`src/rtl/dac_underflow_guard.sv`:
```
// DAC-side output stage: forwards masked I/Q samples and inserts pad samples when the
// downstream FIFO runs low. Each starvation inside a transmission is flagged once and counted.
module dac_underflow_guard #(
  parameter int unsigned NUM_CHAN    = 2,
  parameter int unsigned ROOM_WIDTH  = 10,
  parameter int unsigned ROOM_THRESH = 504,
  parameter int unsigned CNT_WIDTH   = 16,
  localparam int unsigned DATA_WIDTH = 32 * NUM_CHAN
) (
  input  logic                  clk,
  input  logic                  resetn,
  input  logic [NUM_CHAN-1:0]   cfg_chan_en,
  input  logic                  cfg_pad_repeat,
  input  logic                  cfg_count_clear,
  input  logic                  tx_active,
  input  logic                  s_valid,
  output logic                  s_ready,
  input  logic [DATA_WIDTH-1:0] s_data,
  input  logic                  m_ready,
  output logic                  m_valid,
  output logic [DATA_WIDTH-1:0] m_data,
  input  logic [ROOM_WIDTH-1:0] m_room,
  output logic                  dac_underflow,
  output logic [CNT_WIDTH-1:0]  status_underflow_count,
  output logic                  status_starved
);

  typedef enum logic [1:0] {StIdle, StRun, StStarve} state_e;

  state_e                state_q, state_d;
  logic                  pad_req_q;
  logic [DATA_WIDTH-1:0] last_q;
  logic                  underflow_q;
  logic [CNT_WIDTH-1:0]  count_q;
  logic [DATA_WIDTH-1:0] lane_mask;
  logic [DATA_WIDTH-1:0] pad_data;
  logic                  xfer;
  logic                  starve_entry;

  // Expand per-channel enables into a full-width lane mask
  always_comb begin
    lane_mask = '0;
    for (int unsigned c = 0; c < NUM_CHAN; c++) begin
      lane_mask[32*c +: 32] = {32{cfg_chan_en[c]}};
    end
  end

  // Combinational data path; a source sample always beats a pad
  always_comb begin
    pad_data = cfg_pad_repeat ? last_q : '0;
    s_ready  = m_ready;
    m_valid  = s_valid | pad_req_q;
    m_data   = (s_valid ? s_data : pad_data) & lane_mask;
    xfer     = s_valid & m_ready;
    // Pad actually taken by the FIFO while running: a real starvation event
    starve_entry = (state_q == StRun) & tx_active & pad_req_q & ~s_valid & m_ready;
  end

  // Next-state logic; dropping tx_active wins over everything
  always_comb begin
    state_d = state_q;
    if (!tx_active) begin
      state_d = StIdle;
    end else begin
      unique case (state_q)
        StIdle:   state_d = StRun;
        StRun:    if (pad_req_q && !s_valid && m_ready) state_d = StStarve;
        StStarve: if (xfer) state_d = StRun;
        default:  state_d = StIdle;
      endcase
    end
  end

  // State, pad request and last-sample registers
  always_ff @(posedge clk or negedge resetn) begin
    if (!resetn) begin
      state_q   <= StIdle;
      pad_req_q <= 1'b0;
      last_q    <= '0;
    end else begin
      state_q   <= state_d;
      pad_req_q <= (m_room >= ROOM_WIDTH'(ROOM_THRESH));
      // Clear as soon as the block heads to IDLE so repeat pads never leak out of a burst
      if (state_q == StIdle || !tx_active) begin
        last_q <= '0;
      end else if (xfer) begin
        last_q <= s_data & lane_mask;
      end
    end
  end

  // Event pulse and saturating counter; clear beats a same-cycle increment
  always_ff @(posedge clk or negedge resetn) begin
    if (!resetn) begin
      underflow_q <= 1'b0;
      count_q     <= '0;
    end else begin
      underflow_q <= starve_entry;
      if (cfg_count_clear) begin
        count_q <= '0;
      end else if (starve_entry && (count_q != {CNT_WIDTH{1'b1}})) begin
        count_q <= count_q + CNT_WIDTH'(1);
      end
    end
  end

  assign dac_underflow          = underflow_q;
  assign status_underflow_count = count_q;
  assign status_starved         = (state_q == StStarve);

endmodule

```
`config.mk`:
```
export PLATFORM = ihp-sg13g2
export DESIGN_NAME = dac_underflow_guard
export DESIGN_NICKNAME = d
export VERILOG_FILES = /design/src/rtl/dac_underflow_guard.sv
export SDC_FILE = /design/constraint.sdc
export NUM_CORES = 1
export LEC_CHECK = 0
export BUFFER_PORTS_ARGS = -buffer_cell sg13g2_buf_2
export CAP_MARGIN = 15
export CORE_UTILIZATION = 40
export DETAILED_ROUTE_END_ITERATION = 8
export PLACE_DENSITY = 0.77
export SLEW_MARGIN = 20
export SYNTH_ARGS = -nofsm -noshare
export SYNTH_HDL_FRONTEND = slang
export SYNTH_SLANG_ARGS = --single-unit
```
`constraint.sdc`:
```
create_clock -name clk -period 1.98 [get_ports clk]
set_input_delay 0.396 -clock clk [delete_from_list [all_inputs] [get_ports clk]]
set_output_delay 0.396 -clock clk [all_outputs]
set_load 0.05 [all_outputs]
```
`ihp-sg13g2_excerpts/config.mk`:
```
# Excerpt of ihp-sg13g2/config.mk
# A value set with ?= is a default, which the design's own settings replace.
export DONT_USE_CELLS += \
sg13g2_lgcp_1 \
sg13g2_sighold \
sg13g2_slgcp_1 \
sg13g2_dfrbp_2
export MIN_ROUTING_LAYER    ?= Metal2
export MAX_ROUTING_LAYER    ?= Metal5
```
`ihp-sg13g2_excerpts/tech.lef`:
```
# Excerpt of ihp-sg13g2/lef/sg13g2_tech.lef
LAYER Metal1
  TYPE ROUTING ;
  DIRECTION HORIZONTAL ;
  PITCH 0.42 ;
  WIDTH 0.16 ;
END Metal1
LAYER Metal2
  TYPE ROUTING ;
  DIRECTION VERTICAL ;
  PITCH 0.48 ;
  WIDTH 0.20 ;
END Metal2
LAYER Metal3
  TYPE ROUTING ;
  DIRECTION HORIZONTAL ;
  PITCH 0.42 ;
  WIDTH 0.20 ;
END Metal3
LAYER Metal4
  TYPE ROUTING ;
  DIRECTION VERTICAL ;
  PITCH 0.48 ;
  WIDTH 0.20 ;
END Metal4
LAYER Metal5
  TYPE ROUTING ;
  DIRECTION HORIZONTAL ;
  PITCH 0.42 ;
  WIDTH 0.20 ;
END Metal5
# Excerpt of ihp-sg13g2/lef/sg13g2_stdcell.lef
SITE CoreSite
  CLASS CORE ;
  SIZE 0.48 BY 3.78 ;
END CoreSite
```
`ihp-sg13g2_excerpts/setRC.tcl`:
```
# Excerpt of ihp-sg13g2/setRC.tcl
# Resistance in kohm and capacitance in pF, per um of wire. Final timing uses extracted values instead.
set_layer_rc -layer Metal2 -resistance 2.53519E-03 -capacitance 1.69121E-04
set_layer_rc -layer Metal3 -resistance 1.54329E-03 -capacitance 1.82832E-04
set_layer_rc -layer Metal4 -resistance 6.31424E-04 -capacitance 1.66454E-04
set_layer_rc -layer Metal5 -resistance 6.84051E-04 -capacitance 8.57431E-05
set_wire_rc -signal -resistance 2.07259E-03 -capacitance 1.73072E-04
set_wire_rc -clock -resistance 2.48603E-03 -capacitance 1.44812E-04
```
`ihp-sg13g2_excerpts/cells.lib`:
```
/* An excerpt, not the whole library; the values are those that the flow read. It holds, for a
   selection of cell families, the type with the most instances after synthesis of the first run.
   Some cells of the worst setup path after synthesis of the first run are included. Some of that
   path's arcs have their delay table, with only the index points near the path's slews and loads.
   Where several tables fit an arc's edges, the slowest sets its delay; tables that set no delay on
   this path are left out. Further tables are examples, with their first few index points only.
   Other cells, attributes and tables are omitted. */
/* ihp-sg13g2/lib/sg13g2_stdcell_typ_1p20V_25C.lib */
library (sg13g2_stdcell_typ_1p20V_25C) {
  delay_model : table_lookup;
  capacitive_load_unit (1,pf);
  leakage_power_unit : "1pW";
  time_unit : "1ns";
  voltage_unit : "1V";
  nom_temperature : 25;
  nom_voltage : 1.2;
  operating_conditions (sg13g2_stdcell_typ_1p20V_25C) {
    process : 1;
    temperature : 25;
    voltage : 1.2;
  }
  power_lut_template (POWER_7x7ds1) {
    variable_1 : input_transition_time;
    variable_2 : total_output_net_capacitance;
  }
  lu_table_template (TIMING_DELAY_7x7ds1) {
    variable_1 : input_net_transition;
    variable_2 : total_output_net_capacitance;
  }
  power_lut_template (passive_POWER_7x1ds1) {
    variable_1 : input_transition_time;
  }
  cell (sg13g2_a22oi_1) {
    area : 10.8486;
    pin (Y) {
      direction : "output";
      function : "!((A1*A2)+(B1*B2))";
      timing () {
        related_pin : "B2";
        timing_sense : negative_unate;
        timing_type : combinational;
        when : "(A1 * !A2)";
        cell_fall (TIMING_DELAY_7x7ds1) {
          index_1 ("0.0966, 0.174, 0.3294");
          index_2 ("0.001, 0.0234, 0.039");
          values ( \
            "0.0598503, 0.170419, 0.23514", \
            "0.0741788, 0.206527, 0.275347", \
            "0.0935818, 0.263053, 0.343488" \
          );
        }
      }
    }
    pin (A1) {
      direction : "input";
      capacitance : 0.00310361;
    }
    pin (A2) {
      direction : "input";
      capacitance : 0.00309569;
    }
    pin (B1) {
      direction : "input";
      capacitance : 0.00303787;
    }
    pin (B2) {
      direction : "input";
      capacitance : 0.00301539;
    }
  }
  cell (sg13g2_and2_1) {
    area : 9.072;
    cell_leakage_power : 137.61;
    pin (X) {
      direction : "output";
      function : "(A*B)";
    }
    pin (A) {
      direction : "input";
      capacitance : 0.00254256;
    }
    pin (B) {
      direction : "input";
      capacitance : 0.00253612;
    }
  }
  cell (sg13g2_buf_1) {
    area : 7.2576;
    pin (X) {
      direction : "output";
      function : "A";
      timing () {
        related_pin : "A";
        timing_sense : positive_unate;
        timing_type : combinational;
        cell_rise (TIMING_DELAY_7x7ds1) {
          index_1 ("0.0186, 0.0966, 0.174");
          index_2 ("0.0234, 0.039");
          values ( \
            "0.115315, 0.158891", \
            "0.149228, 0.192875", \
            "0.170779, 0.214343" \
          );
        }
      }
    }
    pin (A) {
      direction : "input";
      capacitance : 0.00226339;
    }
  }
  cell (sg13g2_buf_4) {
    area : 14.5152;
    pin (X) {
      direction : "output";
      function : "A";
      timing () {
        related_pin : "A";
        timing_sense : positive_unate;
        timing_type : combinational;
        cell_fall (TIMING_DELAY_7x7ds1) {
          index_1 ("0.0186, 0.0966, 0.174");
          index_2 ("0.001, 0.0936");
          values ( \
            "0.0624446, 0.126646", \
            "0.0998451, 0.165055", \
            "0.124525, 0.191821" \
          );
        }
      }
    }
    pin (A) {
      direction : "input";
      capacitance : 0.00370215;
    }
  }
  cell (sg13g2_dfrbpq_1) {
    area : 48.9888;
    cell_leakage_power : 510.516;
    pin (Q) {
      direction : "output";
      function : "IQ";
    }
    pin (CLK) {
      direction : "input";
      capacitance : 0.00276968;
      internal_power () {
        rise_power (passive_POWER_7x1ds1) {
          index_1 ("0.0186, 0.0966");
          values ( \
            "0.0110468, 0.0106605" \
          );
        }
      }
    }
    pin (D) {
      direction : "input";
      capacitance : 0.00141962;
    }
    pin (RESET_B) {
      direction : "input";
      capacitance : 0.00508666;
    }
    ff (IQ,IQN) {
      clear : "RESET_B'";
      clocked_on : "CLK";
      next_state : "D";
    }
  }
  cell (sg13g2_nor2b_1) {
    area : 9.072;
    cell_leakage_power : 130.258;
    pin (Y) {
      direction : "output";
      function : "!(A+!B_N)";
      timing () {
        related_pin : "A";
        timing_sense : negative_unate;
        timing_type : combinational;
        cell_rise (TIMING_DELAY_7x7ds1) {
          index_1 ("0.0186, 0.0966, 0.174");
          index_2 ("0.001, 0.0234, 0.039, 0.0648, 0.108");
          values ( \
            "0.035322, 0.168088, 0.258256, 0.406608, 0.655046", \
            "0.0582541, 0.20336, 0.293643, 0.442558, 0.691437", \
            "0.0706163, 0.236802, 0.328509, 0.477004, 0.725775" \
          );
        }
      }
      internal_power () {
        related_pin : "B_N";
        rise_power (POWER_7x7ds1) {
          index_1 ("0.0186, 0.0966");
          index_2 ("0.001, 0.0234");
          values ( \
            "0.00436584, 0.0045332", \
            "0.00426615, 0.00448037" \
          );
        }
      }
    }
    pin (A) {
      direction : "input";
      capacitance : 0.00292348;
    }
    pin (B_N) {
      direction : "input";
      capacitance : 0.00226593;
    }
  }
}
```
Use of the excerpt's cells after synthesis of the first run:

Cells by type
* dfrbpq_1: number 84, area of all instances 4115.1 um2
* nor2b_1: number 72, area of all instances 653.2 um2
* and2_1: number 68, area of all instances 616.9 um2
* a22oi_1: number 64, area of all instances 694.3 um2
* buf_1: number 42, area of all instances 304.8 um2
* buf_4: number 2, area of all instances 29.0 um2
* types not in the excerpt (22): number 160, area of all instances 1783.6 um2
* total: number 492, area of all instances 8196.9 um2

Worst setup path after synthesis of the first run, arc by arc:

OpenSTA, ideal clock, no wires.

* kind: input port to output port
* input arrival: 0.3960 ns

Arcs
* buf_4: pins A->X, edge in and out fall->fall, slew at the input 0.0000 ns, load 0.0124 pF, arc delay 0.0614 ns, arrival at the output 0.4574 ns
* nor2b_1: pins A->Y, edge in and out fall->rise, slew at the input 0.0240 ns, load 0.0023 pF, arc delay 0.0446 ns, arrival at the output 0.5020 ns
* buf_1: pins A->X, edge in and out rise->rise, slew at the input 0.0392 ns, load 0.0261 pF, arc delay 0.1317 ns, arrival at the output 0.6337 ns
* buf_1: pins A->X, edge in and out rise->rise, slew at the input 0.1145 ns, load 0.0308 pF, arc delay 0.1749 ns, arrival at the output 0.8086 ns
* a22oi_1: pins B2->Y, edge in and out rise->fall, slew at the input 0.1339 ns, load 0.0028 pF, arc delay 0.0768 ns, arrival at the output 0.8853 ns
* nor2b_1: pins A->Y, edge in and out fall->rise, slew at the input 0.0661 ns, load 0.0500 pF, arc delay 0.3432 ns, arrival at the output 1.2285 ns

* arrival: 1.2285 ns
* required time: 1.5840 ns
* slack: 0.3555 ns

==> impl_metrics.tcl, run 1 <==
set metrics [dict create \
    final_nets 782 \
    whs_ps 270 \
    synth_cell_types 28 \
    grt_start_max_net_pins 17 \
    critPathMaxFanout 8 \
    insertion_delay_ps 290 \
    rows 37 \
    cts.repair_timing.setup_buffer_count 0 \
    rrSetupSlack_ps 600 \
    start_util_pct 41.1 \
    cp-end-kind "output port" \
    vias_per_cell 5.94 \
    violations "fanout limit" \
    wl_per_cell_um 27.4 \
    finalSetupTns_ps 0 \
    final_cell_area_um2 10700 \
    drt_iter0_markers 190 \
    clkSinkCount 84 \
    fmaxAchievable_mhz 551 \
    cap_violations 0 \
    drive_above_1_share_pct 27.1 \
    post_cts_resized 0 \
    pre_cts_slack_ps 147 \
    reg2reg_depth 4 \
    r2r_end "status_underflow_count[12]" \
    critical_path_class "input pin to output port" \
    power.leakage_nw 652 \
    reg2reg_from "status_underflow_count[0]" \
    max-slew-margin-rel_pct 82.9 \
    routed_wl_um 19400 \
    holdPathEnd "status_underflow_count[0]" \
    ant_nets 0 \
    rsz0062_at_grt "no" \
    status "finished, violations left" \
    skew_ps 2.77 \
    place_hpwl_um 15800 \
    grt_usage_pct 8.04 \
    clockRootBuffer "buf_8" \
    die_x_um 178 \
    gp_congestion 0.576 \
    wl_metal4_um 170 \
    p_per_area_nw_per_um2 420 \
    grt-ovfl-total 0 \
    final_common_cell "buf_2" \
    min_path_type "input pin to flip-flop" \
    syn_nets 575 \
    synth_seq_cells 84 \
    fin_ws_ps 164 \
    wl_metal2_um 10100 \
    final_cell_mix "167 x buf_2, 84 x dfrbpq_1, 72 x nor2b_1" \
    ir_drop_uv 4270 \
    core-area_um2 19900 \
    post-route-util_pct 53.6 \
    dpl.cell_count 680 \
    hold_viol 0 \
    drc 0 \
    start_kind "input pin" \
    drt_first_pass_iters 4 \
    power_mw 4.49 \
    dpl-instance-area_um2 9870 \
    die-area_um2 31700 \
    ios 167 \
    synth_seq_area_share_pct 50.2 \
    post-route-period-util_pct 91.7 \
    yosysWarnings 1 \
    crit_required_ps 1580 \
    antenna_found_initial 0 \
    grt_pass1_vias 4440 \
    clk_pin_slew_worst_paths_ps 30 \
    layout.cells.non_filler 709 \
    diodes 0 \
    h-tree-depth 4 \
    hold_depth 2 \
    metal3_length_um 9140 \
    holdBufCountCts 0 \
    cts_tree "done" \
    grt_first_pass_wirelength_um 29200 \
    min-delay-start "cfg_count_clear" \
    fanout_violations 1 \
    synth_cells 492 \
    cts_made_buffers 17 \
    arrival_ps 1420 \
    vias 4213 \
    tightest_slew_ps 429 \
    synth_area_um2 8200 \
    taps 0 \
    setup_viol 0 \
    slew_viol_final 0 \
    areaGrowthSynthToFinish_pct 30.3 \
    portBuffers 163 \
    avgSynthCellArea_um2 16.7 \
    fin_crit_ps 1820 \
    clockBufferDepth 2 \
    die_h_um 178 \
]
[sequential cells by signal, summed over array words and instances, names as in the netlist]
| name | count |
|---|---|
| dac_underflow | 1 |
| last_q | 64 |
| pad_req_q | 1 |
| state_q | 2 |
| status_underflow_count | 16 |
[synthesized netlist by cell type]
master	count	area share (%)
buf_8	1	0.29
nor4_2	4	1.1
buf_2	1	0.11
a221oi_1	2	0.35
a21o_1	64	9.9
a21oi_1	10	1.1
nor2_1	16	1.4
nand2b_1	1	0.11
nor3_1	12	1.3
buf_4	2	0.35
nor2b_1	72	8.0
mux2_1	6	1.3
and2_1	68	7.5
buf_1	42	3.7
o21ai_1	5	0.55
nand3b_1	3	0.46
a22oi_1	64	8.5
nand4_1	5	0.66
nor3_2	1	0.20
or2_1	2	0.22
or4_2	1	0.20
and4_1	1	0.18
dfrbpq_1	84	50
nor4_1	2	0.27
nand3_1	4	0.44
or3_1	1	0.15
nand2_1	9	0.80
inv_1	9	0.60
[report_power, final]
part | internal, mW | total, mW | switching (mW)
logic | 0.147 | 0.388 | 0.240
registers | 2.32 | 2.33 | 0.00792
clock network | 1.23 | 1.77 | 0.545
[cells by family (layout without fill, tap and decap cells)]
family,Yosys count,count (layout),share of synthesized area [%]
AND/OR/NAND/NOR,202,202,23.0
AO/OA/AOI/OAI,145,145,20.4
buffers and inverters,55,272,5.07
multiplexers,6,6,1.33
flip-flops,84,84,50.2
[worst max-delay path by stage]
| stage | slack [ps] | cells after the start | end | from |
|---|---|---|---|---|
| 2_1_floorplan | 360 | 6 | m_data[10] | s_valid |
| 3_5_place_dp | 150 | 7 | m_data[31] | s_valid |
| 5_1_grt | 40 | 7 | m_data[31] | s_valid |
| 4_1_cts | 140 | 7 | m_data[31] | s_valid |
| 6_report | 160 | 7 | m_data[31] | s_valid |
| 3_3_place_gp | 250 | 7 | m_data[30] | s_valid |
[layout make-up]
| type | count | area (um2) |
|---|---|---|
| Fill cell | 1110 | 9260 |
| Sequential cell | 84 | 4120 |
| Multi-Input combinational cell | 353 | 3670 |
| Timing Repair Buffer | 234 | 2030 |
| Clock buffer | 17 | 749 |
| Clock inverter | 12 | 65.3 |
| Inverter | 9 | 49.0 |
[critical path: stages]
cell	delay, ps
buf_2	110
buf_2	170
buf_2	150
buf_1	190
a22oi_1	130
nor2b_1	100
buf_2	170
[metal layers]
layer   track usage, %  share of wire (%)
Metal2            19.1                 52
Metal3            13.6                 47
Metal4               0               0.87
Metal5               0                  0
(Power assumes the default switching activity.)
==> run 2, diff against run 1 <==
==> constraint.sdc (replaced) <==
create_clock -name clk -period 1.74 [get_ports clk]
set_input_delay 0.348 -clock clk [delete_from_list [all_inputs] [get_ports clk]]
set_output_delay 0.348 -clock clk [all_outputs]
set_load 0.05 [all_outputs]
==> run 2 against run 1 <==
The flow still finishes with violations (fanout limit). Clock power increased by 14%. Sequential share of layout area shrank 0.32 points. Global-route usage hardly changed. Total power rose by 14%. Final area up 0.83%. Critical endpoint is now m_data[23]. Sequential cell count stayed put. Critical path depth is 1 higher. Count of clock-buffer cells in the layout is the same. Combinational power is 15% higher. Via count decreased by 0.43%. Sequential power grew 14%. Clock skew down 1.0 ps.
==> impl_metrics.tcl, run 2 (synthesis results as in run 1) <==
set metrics [dict create \
    status "finished, violations left" \
    violations "fanout limit" \
    dpl.cell_count 686 \
    portBuffers 163 \
    min_path_type "input pin to flip-flop" \
    ir_drop_uv 7140 \
    wl_metal4_um 203 \
    critical_path_class "input pin to output port" \
    clk_pin_slew_worst_paths_ps 30 \
    cp-end-kind "output port" \
    cts.repair_timing.setup_buffer_count 0 \
    gp_congestion 0.583 \
    taps 0 \
    power_mw 5.12 \
    diodes 0 \
    wl_metal2_um 10000 \
    n_fill_cell 1110 \
    clockRootBuffer "buf_8" \
    fin_crit_ps 1630 \
    grt_start_max_net_pins 17 \
    drc 0 \
    drt_first_pass_iters 4 \
    core-area_um2 19900 \
    post-route-util_pct 54.0 \
    grt-ovfl-total 0 \
    wl_per_cell_um 26.9 \
    power.leakage_nw 646 \
    cts_made_buffers 17 \
    largest_reg_flops 64 \
    h-tree-depth 4 \
    grt_usage_pct 8.09 \
    holdBufCountCts 0 \
    vias 4195 \
    rows 37 \
    tightest_slew_ps 359 \
    vias_per_cell 5.87 \
    top_register "last_q" \
    layout.cells.non_filler 715 \
    final_cell_mix "174 x buf_2, 84 x dfrbpq_1, 72 x nor2b_1" \
    grt_first_pass_wirelength_um 29500 \
    fanout_violations 1 \
    routed_wl_um 19300 \
    post-route-period-util_pct 93.7 \
    hold_viol 0 \
    cp-startpoint "s_valid" \
    drt_iter0_markers 225 \
    start_kind "input pin" \
    crit_required_ps 1390 \
    skew_ps 1.74 \
    clockBufferDepth 2 \
    cts_tree "done" \
    die_h_um 178 \
    ios 167 \
    areaGrowthSynthToFinish_pct 31.4 \
    finalSetupTns_ps 0 \
    ant_nets 0 \
    grt_pass1_vias 4453 \
    die-area_um2 31700 \
    die_x_um 178 \
    cap_violations 0 \
    arrival_ps 1280 \
    insertion_delay_ps 290 \
    max-slew-margin-rel_pct 85.7 \
    slew_viol_final 0 \
    post_cts_resized 0 \
    min-delay-start "cfg_count_clear" \
    drive_above_1_share_pct 28.1 \
    clkSinkCount 84 \
    rsz0062_at_grt "no" \
    p_per_area_nw_per_um2 476 \
    final_nets 788 \
    antenna_found_initial 0 \
    reg2reg_from "status_underflow_count[0]" \
    place_hpwl_um 15400 \
    final_common_cell "buf_2" \
    critPathMaxFanout 8 \
    setup_viol 0 \
    start_util_pct 41.1 \
    metal3_length_um 9030 \
    fmaxAchievable_mhz 613 \
]
run 2: worst max-delay path, stage by stage:
cell and delay, ps:
buf_2 120, nor2b_1 110, buf_8 120, buf_8 80, buf_1 150, a22oi_1 80
nor2b_1 100, buf_2 180
run 2: final cells by class:
cell class                 instances  area [um2]  share of cell area [%]
sequential                        84        4120                    38.2
multi-input combinational        353        3670                    34.1
timing repair buffer             240        2120                    19.7
clock buffer                      17         749                    6.96
clock inverter                    12        65.3                   0.606
inverter                           9        49.0                   0.455
run 2: path summary, 6_finish.rpt:
check / to / slack [ps] / depth (start not counted)
setup / recovery: m_data[23] / 110 / 8
hold / removal: status_underflow_count[0] / 230 / 2
setup reg to reg: status_underflow_count[12] / 370 / 4
hold reg to reg: status_underflow_count[15] / 300 / 2
max in group asynchronous: last_q[27] / 930 / 3
min in group asynchronous: last_q[13] / 310 / 1
run 2: layer usage:
metal	global-route usage (%)	up-vias	part of all wire [%]
Metal5	0	-	0
Metal4	0	0	1.1
Metal3	13.4	50	47
Metal2	19.6	1916	52
Metal1	-	2229	-
run 2: per-stage QoR:
stage / hold slack, ps / setup WS (ps) / cell area (um2)
2_1_floorplan: 299 / 211 / 8200
3_3_place_gp: 289 / 151 / 9960
3_5_place_dp: 285 / 121 / 9960
4_1_cts: 215 / 117 / 10800
5_1_grt: 215 / 53.9 / 10800
6_report: 227 / 110 / 10800
run 2: report_power, final:
| part | switching, mW | internal (mW) |
|---|---|---|
| Combinational | 0.273 | 0.175 |
| Sequential | 0.00890 | 2.64 |
| Clock | 0.628 | 1.39 |
==> run 3, diff against run 2 <==
--- a/config.mk
+++ b/config.mk
@@ -8,7 +8,9 @@
 export BUFFER_PORTS_ARGS = -buffer_cell sg13g2_buf_2
 export CAP_MARGIN = 15
 export CORE_UTILIZATION = 40
+export CTS_CLUSTER_SIZE = 6
 export DETAILED_ROUTE_END_ITERATION = 8
+export GPL_TIMING_DRIVEN = 0
 export PLACE_DENSITY = 0.77
 export SLEW_MARGIN = 20
 export SYNTH_ARGS = -nofsm -noshare
==> run 3 against run 2 <==
The flow still finishes with violations (fanout limit). Register-to-register slack hardly changed. Total power up 0.40%. Die area did not move. Setup slack got worse by 31 ps. Fmax shrank 1.9%. Critical path type unchanged. Largest power group unchanged.
==> impl_metrics.tcl, run 3 (synthesis results as in run 1) <==
set metrics [dict create \
    wl_per_cell_um 28.6 \
    min_path_type "input pin to flip-flop" \
    die_h_um 178 \
    cap_violations 0 \
    tightest_slew_ps 397 \
    grt_start_max_net_pins 17 \
    whs_ps 238 \
    layout.cells.non_filler 730 \
    fin_crit_ps 1660 \
    largest_reg_flops 64 \
    fin_ws_ps 78.8 \
    portBuffers 160 \
    clk_pin_slew_worst_paths_ps 30 \
    violations "fanout limit" \
    gp_congestion 0.571 \
    die_x_um 178 \
    routed_wl_um 20900 \
    power_mw 5.14 \
    internal-power_mw 4.22 \
    clockRootBuffer "buf_8" \
    grt_pass1_vias 4660 \
    taps 0 \
    arrival_ps 1310 \
    p_per_area_nw_per_um2 471 \
    grt_util_metal2_pct 21.8 \
    critical_path_class "input pin to output port" \
    setup_viol 0 \
    max-slew-margin-rel_pct 84.1 \
    cp-end-kind "output port" \
    ant_nets 0 \
    power.leakage_nw 634 \
    final_nets 803 \
    critPathMaxFanout 8 \
    ios 167 \
    p_comb_share_pct 9.0 \
    drt_first_pass_iters 4 \
    metal4_usage_pct 0 \
    die-area_um2 31700 \
    clockBufferDepth 2 \
    h-tree-depth 4 \
    status "finished, violations left" \
    drt_iter0_markers 181 \
    fmaxAchievable_mhz 602 \
    clkPwrFrac_pct 39.4 \
    holdBufCountCts 0 \
    final_common_cell "buf_2" \
    crit_required_ps 1390 \
    slew_viol_final 0 \
    start_kind "input pin" \
    drive_above_1_share_pct 27.8 \
    grt-ovfl-total 0 \
    antenna_found_initial 0 \
    insertion_delay_ps 290 \
    post-route-period-util_pct 95.5 \
    clkSinkCount 84 \
    hold_viol 0 \
    dpl.cell_count 701 \
    cts_tree "done" \
    vias 4343 \
    cts.repair_timing.setup_buffer_count 0 \
    rows 37 \
    p_seq_share_pct 51.5 \
    start_util_pct 41.1 \
    metal3_usage_pct 14.3 \
    core-area_um2 19900 \
    drc 0 \
    final_cell_mix "166 x buf_2, 84 x dfrbpq_1, 76 x buf_1" \
    rsz0062_at_grt "no" \
    switching_share_pct 18.0 \
    cts_made_buffers 17 \
    power.switching_mw 0.926 \
    skew_ps 3.04 \
    areaGrowthSynthToFinish_pct 33.2 \
    grt_first_pass_wirelength_um 31900 \
    vias_per_cell 5.95 \
    rrSetupSlack_ps 360 \
    top_register "last_q" \
    place_hpwl_um 17100 \
    grt-busiest-layer "Metal2" \
    fanout_violations 1 \
    grt_usage_pct 8.86 \
    pre_cts_slack_ps -180 \
    ir_drop_uv 6760 \
    diodes 0 \
]
[run 3: timing repair]
item                                    in CTS  in global routing
gates resized for setup                     15                 13
pin swaps                                    0                  0
endpoints found under the hold margin        0                  0
endpoints found under the setup margin      56                 47
[run 3: power groups by stage]
stage          logic (mW)  registers (mW)  clock network (mW)
2_1_floorplan       0.243            2.67                   0
3_3_place_gp        0.418            2.68                   0
3_5_place_dp        0.453            2.67                   0
4_1_cts             0.461            2.65                2.07
5_1_grt             0.497            2.65                2.15
6_report            0.465            2.65                2.03
[run 3: worst paths after layout]
check                      cells past startpoint                          to                        from
max in group asynchronous                      4                  last_q[52]                      resetn
max                                            9                  m_data[24]              cfg_pad_repeat
max reg2reg                                    8                  last_q[58]                  state_q[0]
min in group asynchronous                      2   status_underflow_count[9]                      resetn
min reg2reg                                    2  status_underflow_count[15]  status_underflow_count[15]
min                                            3                  state_q[1]                   tx_active
[run 3: layout make-up]
type,instances,area (um2)
buffer,46,370
timing repair buffer,209,1900
inverter,9,49.0
multi-input combinational,353,3670
fill,1125,9010
clock inverter,12,65.3
sequential,84,4120
clock buffer,17,749
[run 3: worst max-delay path, cell delays in order]
cell	delay, ps
buf_2	60
nor2b_1	90
buf_2	100
buf_4	130
buf_1	110
buf_2	140
a22oi_1	80
nor2b_1	90
buf_2	170
[run 3: routing by layer]
metal   vias to the layer above  wire [um]
Metal1                     2255          -
Metal2                     2017      10800
Metal3                       71       9680
Metal4                        0        350
Metal5                        -          0
[run 3: stage by stage]
step,instance area [um2],utilization [%],setup TNS [ps]
finish,10900,54.8,0
global route,10900,54.8,0
CTS,10900,54.5,0
detailed placement,10000,50.2,-5260
global placement,9650,48.4,0
floorplan,8200,-,0
